File: config.mk
export PLATFORM = ihp-sg13g2
export DESIGN_NAME = lfsr_tick_gen
export DESIGN_NICKNAME = d
export VERILOG_FILES = /design/src/rtl/lfsr_tick_gen.sv
export SDC_FILE = /design/constraint.sdc
export NUM_CORES = 1
export LEC_CHECK = 0
export BUFFER_PORTS_ARGS = -buffer_cell sg13g2_buf_2
export CORE_MARGIN = 22
export CORE_UTILIZATION = 35
export DETAILED_ROUTE_END_ITERATION = 6
export SYNTH_ARGS = -nofsm -noshare
export SYNTH_HDL_FRONTEND = slang
export SYNTH_SLANG_ARGS = --single-unit
File: constraint.sdc
create_clock -name i_Clk -period 1.7 [get_ports i_Clk]
set_input_delay 0 -clock i_Clk [delete_from_list [all_inputs] [get_ports i_Clk]]
set_output_delay 0 -clock i_Clk [all_outputs]
set_load 0.02 [all_outputs]
File: src/rtl/lfsr_tick_gen.sv
// lfsr_tick_gen: programmable-period tick generator built on a maximal-length
// XNOR LFSR. The LFSR runs from the all-zeros seed up to a run-time terminal
// pattern, emits a one-cycle tick and reloads. A small binary counter turns
// the tick stream into NUM_CH divided pulse outputs (tick / 2^(k+1)).
// Optional macro LFSR_TICK_STATE_OUT_EN exposes the LFSR state on o_Lfsr.
module lfsr_tick_gen #(
    parameter int WIDTH  = 24,
    parameter int NUM_CH = 4
) (
    input  logic              i_Clk,
    input  logic              i_Rst_L,
    input  logic              i_Enable,
    input  logic              i_Clear,
    input  logic [WIDTH-1:0]  i_Term,
    output logic              o_Tick,
    output logic [NUM_CH-1:0] o_Tick_Div
`ifdef LFSR_TICK_STATE_OUT_EN
    ,
    output logic [WIDTH-1:0]  o_Lfsr
`endif
);

    // Bit mask for one tap; tap n feeds from LFSR bit n-1.
    function automatic logic [31:0] tapBit(input int n);
        return 32'h1 << (n - 1);
    endfunction

    // Maximal-length XNOR tap sets (XAPP052) for widths 3..32.
    function automatic logic [31:0] tapMask(input int w);
        logic [31:0] m;
        case (w)
            3:       m = tapBit(3)  | tapBit(2);
            4:       m = tapBit(4)  | tapBit(3);
            5:       m = tapBit(5)  | tapBit(3);
            6:       m = tapBit(6)  | tapBit(5);
            7:       m = tapBit(7)  | tapBit(6);
            8:       m = tapBit(8)  | tapBit(6)  | tapBit(5)  | tapBit(4);
            9:       m = tapBit(9)  | tapBit(5);
            10:      m = tapBit(10) | tapBit(7);
            11:      m = tapBit(11) | tapBit(9);
            12:      m = tapBit(12) | tapBit(6)  | tapBit(4)  | tapBit(1);
            13:      m = tapBit(13) | tapBit(4)  | tapBit(3)  | tapBit(1);
            14:      m = tapBit(14) | tapBit(5)  | tapBit(3)  | tapBit(1);
            15:      m = tapBit(15) | tapBit(14);
            16:      m = tapBit(16) | tapBit(15) | tapBit(13) | tapBit(4);
            17:      m = tapBit(17) | tapBit(14);
            18:      m = tapBit(18) | tapBit(11);
            19:      m = tapBit(19) | tapBit(6)  | tapBit(2)  | tapBit(1);
            20:      m = tapBit(20) | tapBit(17);
            21:      m = tapBit(21) | tapBit(19);
            22:      m = tapBit(22) | tapBit(21);
            23:      m = tapBit(23) | tapBit(18);
            24:      m = tapBit(24) | tapBit(23) | tapBit(22) | tapBit(17);
            25:      m = tapBit(25) | tapBit(22);
            26:      m = tapBit(26) | tapBit(6)  | tapBit(2)  | tapBit(1);
            27:      m = tapBit(27) | tapBit(5)  | tapBit(2)  | tapBit(1);
            28:      m = tapBit(28) | tapBit(25);
            29:      m = tapBit(29) | tapBit(27);
            30:      m = tapBit(30) | tapBit(6)  | tapBit(4)  | tapBit(1);
            31:      m = tapBit(31) | tapBit(28);
            32:      m = tapBit(32) | tapBit(22) | tapBit(2)  | tapBit(1);
            default: m = 32'h0;
        endcase
        return m;
    endfunction

    localparam logic [31:0] TAP_MASK = tapMask(WIDTH);

    // Reject unsupported configurations at elaboration time.
    generate
        if (WIDTH < 3 || WIDTH > 32) begin : gBadWidth
            $error("lfsr_tick_gen: WIDTH must be in 3..32");
        end
        if (NUM_CH < 1 || NUM_CH > 16) begin : gBadNumCh
            $error("lfsr_tick_gen: NUM_CH must be in 1..16");
        end
    endgenerate

    logic [WIDTH-1:0]  lfsr_q, lfsr_d;
    logic [NUM_CH-1:0] cnt_q, cnt_d;
    logic              tick_q, tick_d;
    logic [NUM_CH-1:0] tickDiv_q, tickDiv_d;

    logic              feedback;
    logic              match;
    logic [WIDTH-1:0]  lfsrShift;
    logic [NUM_CH-1:0] cntInc;
    logic [NUM_CH-1:0] divHit;
    logic [NUM_CH-1:0] lowMask;

    assign feedback  = ~^(lfsr_q & TAP_MASK[WIDTH-1:0]);
    assign lfsrShift = {lfsr_q[WIDTH-2:0], feedback};
    assign match     = (lfsr_q == i_Term);
    assign cntInc    = cnt_q + 1'b1;

    // Channel k fires when the low k+1 bits of the incremented counter wrap to zero.
    always_comb begin
        lowMask = '0;
        divHit  = '0;
        for (int k = 0; k < NUM_CH; k++) begin
            lowMask[k] = 1'b1;
            divHit[k]  = ((cntInc & lowMask) == '0);
        end
    end

    // Next-state selection with priority clear > enable > hold.
    always_comb begin
        lfsr_d    = lfsr_q;
        cnt_d     = cnt_q;
        tick_d    = 1'b0;
        tickDiv_d = '0;
        if (i_Clear) begin
            lfsr_d = '0;
            cnt_d  = '0;
        end else if (i_Enable) begin
            if (match) begin
                lfsr_d    = '0;
                cnt_d     = cntInc;
                tick_d    = 1'b1;
                tickDiv_d = divHit;
            end else begin
                lfsr_d = lfsrShift;
            end
        end
    end

    // State and output registers; synchronous active-low reset overrides everything.
    always_ff @(posedge i_Clk) begin
        if (!i_Rst_L) begin
            lfsr_q    <= '0;
            cnt_q     <= '0;
            tick_q    <= 1'b0;
            tickDiv_q <= '0;
        end else begin
            lfsr_q    <= lfsr_d;
            cnt_q     <= cnt_d;
            tick_q    <= tick_d;
            tickDiv_q <= tickDiv_d;
        end
    end

    assign o_Tick     = tick_q;
    assign o_Tick_Div = tickDiv_q;
`ifdef LFSR_TICK_STATE_OUT_EN
    assign o_Lfsr     = lfsr_q;
`endif

endmodule

==> run summary, run 1 <==
The run finished with clean final reports. The count of standard-cell rows is 24, and the register clock-pin slew on the reported worst setup and hold paths is 0.04 ns. The run gives 4 as the iteration count of the initial detailed-routing pass.

Summing the areas of all compound-gate instances in the mapped netlist gives 9.01% of the synthesized area. The tools report the capture point of the critical path as lfsr_q[11]. At the placement stage, the worst setup path has a slack of 0.222 ns.

After routing, the total negative slack on setup checks comes to 0 ns. At the later pin of the worst-skew pair, clock insertion delay measures 0.22 ns. Registers take 0.00162 mm2.

The fraction of the mapped netlist area in simple logic gates works out to 22.4%. Among the stages of the critical path, the cell type that occurs most often is sg13g2_buf_1. Number of hold violations in the final report: 0. Via count of the first global-routing pass: 1,396. At the worst endpoint, the arrival time is 1.57 ns.

The setup path with the least slack is of type register to register. Shortest clock period the worst path allows after layout: 1.46 ns. From synthesis to final layout, the design area changed by 22.0%.

Summing the areas of all xor and xnor instances in the mapped netlist gives 12.6% of the synthesized area. Of all cell types, the one taking the most synthesized area is sg13g2_dfrbpq_1. The startpoint identified for the worst register-to-register timing path is lfsr_q[18]. Summed over all layers, the global routing overflow is 0.

Across the run, the number of max-cap violations was 0. The average instance area after synthesis is 17.6 um2, and the number of buffers inserted to repair setup after CTS is 0. For the global-route total usage across every layer, the log shows 4.19%. The repair_antennas step left the layout with diodes totalling 0. The final max-slew violation count was 0; the worst-case setup margin in the final layout was 0.240 ns. In the routed layout, each cell is associated on average with a via count of 4.92.

The worst path required time was 1.81 ns. The signal on the critical path passes through xnor2_1 -> nand4_1 -> or4_1 -> o21ai_1 -> buf_1 -> buf_1 -> nor2_1. The total of buffers placed on input and output ports is 32. The worst register-to-register path ends at lfsr_q[11]. The initial antenna violation count is 0, and the ratio of cells with drive above 1 in the final layout is 17.6%. At the end of routability-driven placement, the weighted congestion stood at 0.518.

The worst register-to-register path has a setup slack of 0.24 ns. Fill cells in the final layout number 539. The H-tree was split into 3 levels.

The logs give 0 for the max-fanout violation count and 2 for the maximum root-to-sink buffer count. Across all layers, the routed design uses 1,289 vias. Cell count of the worst hold path: 3. The total routed wirelength is 5.43 mm. After detailed routing, the number of remaining DRC violations is 0. The floorplan step set the die height to 138 um. The highest ir drop seen on vdd was 3.03 mV. HPWL after detailed placement: 4.45 mm. On the critical path, the stage with the largest delay is an instance of sg13g2_or4_1.

The number of hold buffers added after CTS is 0, and the sequential share of the synthesized area is 51.8%. The cell sitting at the root of the clock tree is a sg13g2_buf_4. The multi-input logic area was 0.00139 mm2; the number of buffers created by CTS was 9. The synthesized design contains 33 register bits.

Among cell families on the critical path, the largest total delay comes from simple AND/OR/NAND/NOR gates. 33 I/O pins were placed. Setup repair after global routing left no endpoint under its margin.

Launching element type of the critical path: a register. On the worst path, the slowest cell contributes a delay of 0.27 ns. In the post-synthesis netlist, the biggest area contributors are sg13g2_dfrbpq_1, sg13g2_a21oi_1, sg13g2_xnor2_1, sg13g2_nor2b_1, sg13g2_nor2_1. Setup violations remaining at the end of the flow were counted as 0. The post-route clock skew is 0.00295 ns, and the maximum number of pins on one net before global-route repair is 9.

The count of buffering cells on the critical path with inverters included came out at 2. In this run the horizontal extent of the chip is 138 um. For this design the static power due to leakage is 305 nW. By area, the combinational part of the netlist is dominated by simple AND/OR/NAND/NOR gates. The maximum fanout along the worst path is 7, and the number of cells upsized or downsized after cts is 0. The power density over the cells is 401 mW/mm2, and the actual transition at the worst max-transition pin is 0.220 ns. TritonCTS built the clock tree. The tightest hold path in the finished design has a slack of 0.0292 ns. The final layout contains 285 nets. Start point of the critical path: lfsr_q[18]. The detail route stage leaves a number of antenna-violating nets equal to 0.

The die covers 0.0192 mm2. STA classifies the critical path endpoint as a register. The path class of the tightest hold or removal check is input pin to register. The critical path runs through a total of 7 cells. In the synthesized netlist, mux cells make up 0.581% of the area.

In this run the tightest slew margin relative to its limit is 91.2%. The timing-limited maximum frequency is 685 MHz. The floorplan step defined a core boundary enclosing 0.00853 mm2. The effective utilization at floorplan is 36.6%, and the share of Yosys cell area claimed by the top area cell type is 51.8%. The mapped netlist covers 0.00312 mm2. The wire length of the first global-routing pass is 8.48 mm, and the average wire per cell in the routed design is 20.7 um.

After synthesis, the netlist uses 26 different library cells. The number of cells on the worst reg-to-reg path is 7. The run gives 33 as the clock sink count. The tools report the total number of tap cells as 0.

Synthesis handed over a netlist of 177 instances. The initial detailed-routing violation count came out at 39. The warning count from the yosys run was 1. The post-route fraction of the period consumed by the critical path is 85.9%.
-- Yosys cell counts (all sizes together) --
cell	instances
a21oi	27
and2	6
and3	1
buf	9
dfrbpq	33
mux2	1
nand2	2
nand2b	1
nand3	1
nand4	5
nor2	25
nor2b	25
nor3	3
nor4	2
o21ai	4
or3	3
or4	1
tiehi	1
xnor2	16
xor2	11
-- through the flow --
stage               power, W  instance area (um2)  instances  utilization (%)
global placement     0.00114                 3640        246             42.6
floorplan            0.00111                 3350        209                -
global route         0.00159                 3810        262             44.6
CTS                  0.00155                 3810        262             44.6
finish               0.00153                 3810        262             44.6
detailed placement   0.00114                 3640        246             42.6
-- where the power goes --
group	switching, W	internal, W	total, W
Combinational	0.0000417	0.0000326	0.0000744
Clock	0.000197	0.000206	0.000404
Sequential	0.000000726	0.00105	0.00105
-- worst min path at each step --
stage	slack [ns]	start	end
global placement	0.24	o_Tick_Div[3]	o_Tick_Div[3]
CTS	0.02	i_Rst_L	cnt_q[1]
finish	0.03	i_Rst_L	cnt_q[1]
detailed placement	0.24	o_Tick	o_Tick
global route	0.03	i_Rst_L	cnt_q[3]
floorplan	0.14	i_Rst_L	cnt_q[0]
-- cells by family (layout without fill, tap and decap cells) --
logic type	Yosys count	count (layout)
AO/OA/AOI/OAI	31	31
buffers and inverters	9	62
multiplexers	1	1
AND/OR/NAND/NOR	75	75
other	1	33
XOR/XNOR	27	27
flip-flops	33	33
-- layout make-up --
| cell class | instances | share of cell area, % |
|---|---|---|
| timing repair buffer | 46 | 10.3 |
| sequential | 33 | 42.5 |
| multi-input combinational | 134 | 36.5 |
| clock inverter | 7 | 1.00 |
| clock buffer | 9 | 3.43 |
| tie | 33 | 6.29 |
-- worst reg2reg max path, delay by kind of cell (launching register included) --
| kind | cells | stage delay [ns] |
|---|---|---|
| DFF | 1 | 0.20 |
| and+or+nand+nor | 3 | 0.54 |
| buffers and inverters | 2 | 0.33 |
| xor gates and xnor gates | 1 | 0.14 |
| AOI/OAI and AO/OA | 1 | 0.12 |
-- state kept, by name, summed over array words and instances, names as in the netlist --
register	flops
o_Tick_Div	4
o_Tick	1
cnt_q	4
lfsr_q	24
-- layer usage --
metal / global-route usage, % / wire, um / share of wire [%] / vias up
Metal4: 0 / 71 / 1.3 / 0
Metal1: - / - / - / 742
Metal3: 7.09 / 2580 / 48 / 10
Metal5: 0 / 0 / 0 / -
Metal2: 9.98 / 2770 / 51 / 537
-- layout by cell type, fill, tap and decap left out, drive strengths merged, types with 4 or more instances in the layout --
cell type / count
nor2b: 25
xnor2: 16
nand4: 5
tiehi: 33
inv: 7
and2: 6
buf: 55
o21ai: 4
a21oi: 27
nor2: 25
dfrbpq: 33
xor2: 11
No activity file was read; power rests on OpenSTA's default activity.
==> run 2, diff against run 1 <==
Settings changed: PLACE_DENSITY from default to 0.6, REMOVE_ABC_BUFFERS from default to 1.
==> run 2 against run 1 <==
Effect of this change: worst setup slack better by 0.074 ns; worst hold slack worse by 0.014 ns; utilization is 0.13 points higher; register-to-register slack better by 0.07 ns; highest routed layer unchanged.
==> run summary, run 2 (same netlist as run 1, synthesis figures left out) <==
The path class of the tightest hold or removal check is input pin to register. For the iteration count of the initial detailed-routing pass, the log shows 4 (unchanged). The wire length on Metal4 is 27 um (-62%), and the Metal3 wirelength from detailed routing is 2.43 mm (-6.0%). The top cell types in the final layout, fill and taps aside, are sg13g2_dfrbpq_1, sg13g2_tiehi, sg13g2_buf_2. The logs give 0.00162 mm2 (unchanged) for the sequential cell area in the final layout and 33 (unchanged) for the clock sink count.

For the leakage power, the log shows 307 nW (+0.76%). The number of hold violations in the final report was 0 (unchanged). For the max-fanout violation count, the log shows 0 (unchanged).

Overall die width: 138 um (unchanged). The wire length of the first global-routing pass is 8.57 mm (+1.0%), and the ratio of cells with drive above 1 in the final layout is 17.9% (+0.38 points). The total of buffers placed on input and output ports was 32 (unchanged); the data arrival time of the critical path was 1.50 ns (-0.07 ns). The Metal2 layer wirelength in the final routing was 2.97 mm (+7.2%). TritonCTS built the clock tree. For the via count of the first global-routing pass, the log shows 1,363 (-2.4%). The HPWL after detailed placement was 4.42 mm (-0.56%); the final design utilization was 44.7% (+0.13 points). Setup repair after global routing left no endpoint under its margin. The vertical extent of the die came out at 138 um (unchanged). The power density over the cells came out at 400 mW/mm2 (-0.29%).

The number of levels the H-tree was split into is 3 (unchanged), and the number of design rule violations left after detail routing is 0 (unchanged). The highest ir drop seen on vdd was 1.92 mV (-37%); the shortest clock period the worst path allows after layout was 1.39 ns (-0.0735 ns). The average wire per cell in the routed design is 20.7 um (about the same).

Flop-to-flop setup slack: 0.31 ns (+0.07 ns). Ranked by flip-flop count, first place goes to lfsr_q. The uppermost layer routed was Metal4. Relative to the synthesized area, the layout overhead comes to 22.3%. The count of standard-cell rows was 24 (unchanged). The run finished with clean final reports.

The tools report the total of fill cells in the finished design as 524 (-2.8%). Floorplan die area: 0.0192 mm2 (unchanged). The logs give 36.6% (unchanged) for the effective utilization at floorplan and 0.00853 mm2 (unchanged) for the area of the core. The number of vias after detailed routing is 1,275 (-1.1%). The logs give 2 (unchanged) for the maximum root-to-sink buffer count and 0 (unchanged) for the remaining global-route overflow.

The run gives 0 (unchanged) as the final max-slew violation count. The logs give 0.00139 mm2 (unchanged) for the multi-input logic area and 0.00728 ns (+0.00433 ns) for the post-route clock skew. The run gives 9 (unchanged) as the number of buffers created by CTS. For the total number of tap cells, the log shows 0 (unchanged). The count of final setup violators was 0 (unchanged); the maximum number of pins on one net before global-route repair was 9 (unchanged).

The total routed wirelength was 5.43 mm (about the same); the number of antenna-violating nets in the routed design was 0 (unchanged). Critical path class: register to register. Final-stage net count: 285 (unchanged).

Post-route fraction of the period consumed by the critical path: 81.5% (-4.3 points). The cell sitting at the root of the clock tree is a sg13g2_buf_4. The run gives 0.00153 W (about the same) as the total design power.

The run gives 0 (unchanged) as the initial antenna violation count. The run gives 262 (unchanged) as the final standard cell count with taps included and fillers excluded. The final weighted congestion of routability-driven global placement is 0.522 (+0.71%), and the clock latency reported for the late side of the worst-skew pair is 0.23 ns (about the same). The number of placed I/O pins came out at 33 (unchanged). The actual transition at the worst max-transition pin works out to 0.198 ns (-0.0219 ns). The run gives 4.26% (+0.073 points) as the global-route total usage across every layer. The run gives 0 (unchanged) as the antenna diode count. The logs give 245 (-0.41%) for the cell count after placement and 0.00382 mm2 (+0.29%) for the design area. The worst slew margin relative to its limit is 92.1% (+0.87 points).

The count of maximum capacitance violations is 0 (unchanged). The launching element type of the critical path was a register. Post-detailed-placement cell area: 0.00363 mm2 (-0.15%).

The worst setup path is captured at a register. The register clock-pin slew on the reported worst setup and hold paths is 0.04 ns (about the same). The number of cells upsized or downsized after cts was 0 (unchanged); the post-detailed-route via-to-cell ratio was 4.87 (-1.1%). The maximum fanout along the worst path works out to 8 (+1). Flip-flop count of the largest register after layout: 24 (unchanged). Final setup TNS: 0 ns (unchanged).

The timing-limited maximum frequency came out at 721 MHz (+5.3%). The worst path required time came out at 1.81 ns (about the same). The initial detailed-routing violation count came out at 25 (-36%).
run 2: stage by stage:
stage	setup WS [ns]	hold WS [ns]
2_1_floorplan	0.114	0.116
3_3_place_gp	0.358	0.240
3_5_place_dp	0.324	0.230
4_1_cts	0.306	0.00569
5_1_grt	0.211	0.00958
6_report	0.314	0.0150
run 2: final timing paths:
| check | endpoint | cells after the start | startpoint |
|---|---|---|---|
| worst min-delay path | cnt_q[3] | 3 | i_Rst_L |
| worst min register to register | o_Tick_Div[3] | 1 | cnt_q[3] |
| worst max register to register | lfsr_q[19] | 7 | lfsr_q[16] |
| worst max-delay path | lfsr_q[19] | 7 | lfsr_q[16] |
run 2: power by group:
group / internal, W / switching (W)
Clock: 0.000206 / 0.000195
Combinational: 0.0000338 / 0.0000426
Sequential: 0.00105 / 0.000000659
run 2: layout make-up:
class | instances | share of cell area [%]
clock buffer | 9 | 3.42
clock inverter | 7 | 0.998
multi-input combinational | 134 | 36.4
sequential | 33 | 42.3
tie | 33 | 6.27
timing repair buffer | 46 | 10.6
run 2: repair_timing:
action | 4_1_cts | 5_1_grt
hold buffers | 1 | 0
endpoints found under the hold margin | 2 | 0
setup buffers | 0 | 0
endpoints found under the setup margin | 0 | 0
run 2: worst max-delay path, cell delays in order (launching register included):
cell             delay (ns)
sg13g2_dfrbpq_1        0.21
sg13g2_xor2_1          0.13
sg13g2_nor4_2          0.23
sg13g2_nand3_1         0.14
sg13g2_o21ai_1         0.14
sg13g2_buf_1           0.20
sg13g2_buf_1           0.16
sg13g2_nor2_1          0.07
run 2: per-layer routing:
| metal | track usage [%] | vias to the layer above |
|---|---|---|
| Metal2 | 10.7 | 523 |
| Metal5 | 0 | - |
| Metal4 | 0 | 0 |
| Metal1 | - | 748 |
| Metal3 | 6.80 | 4 |
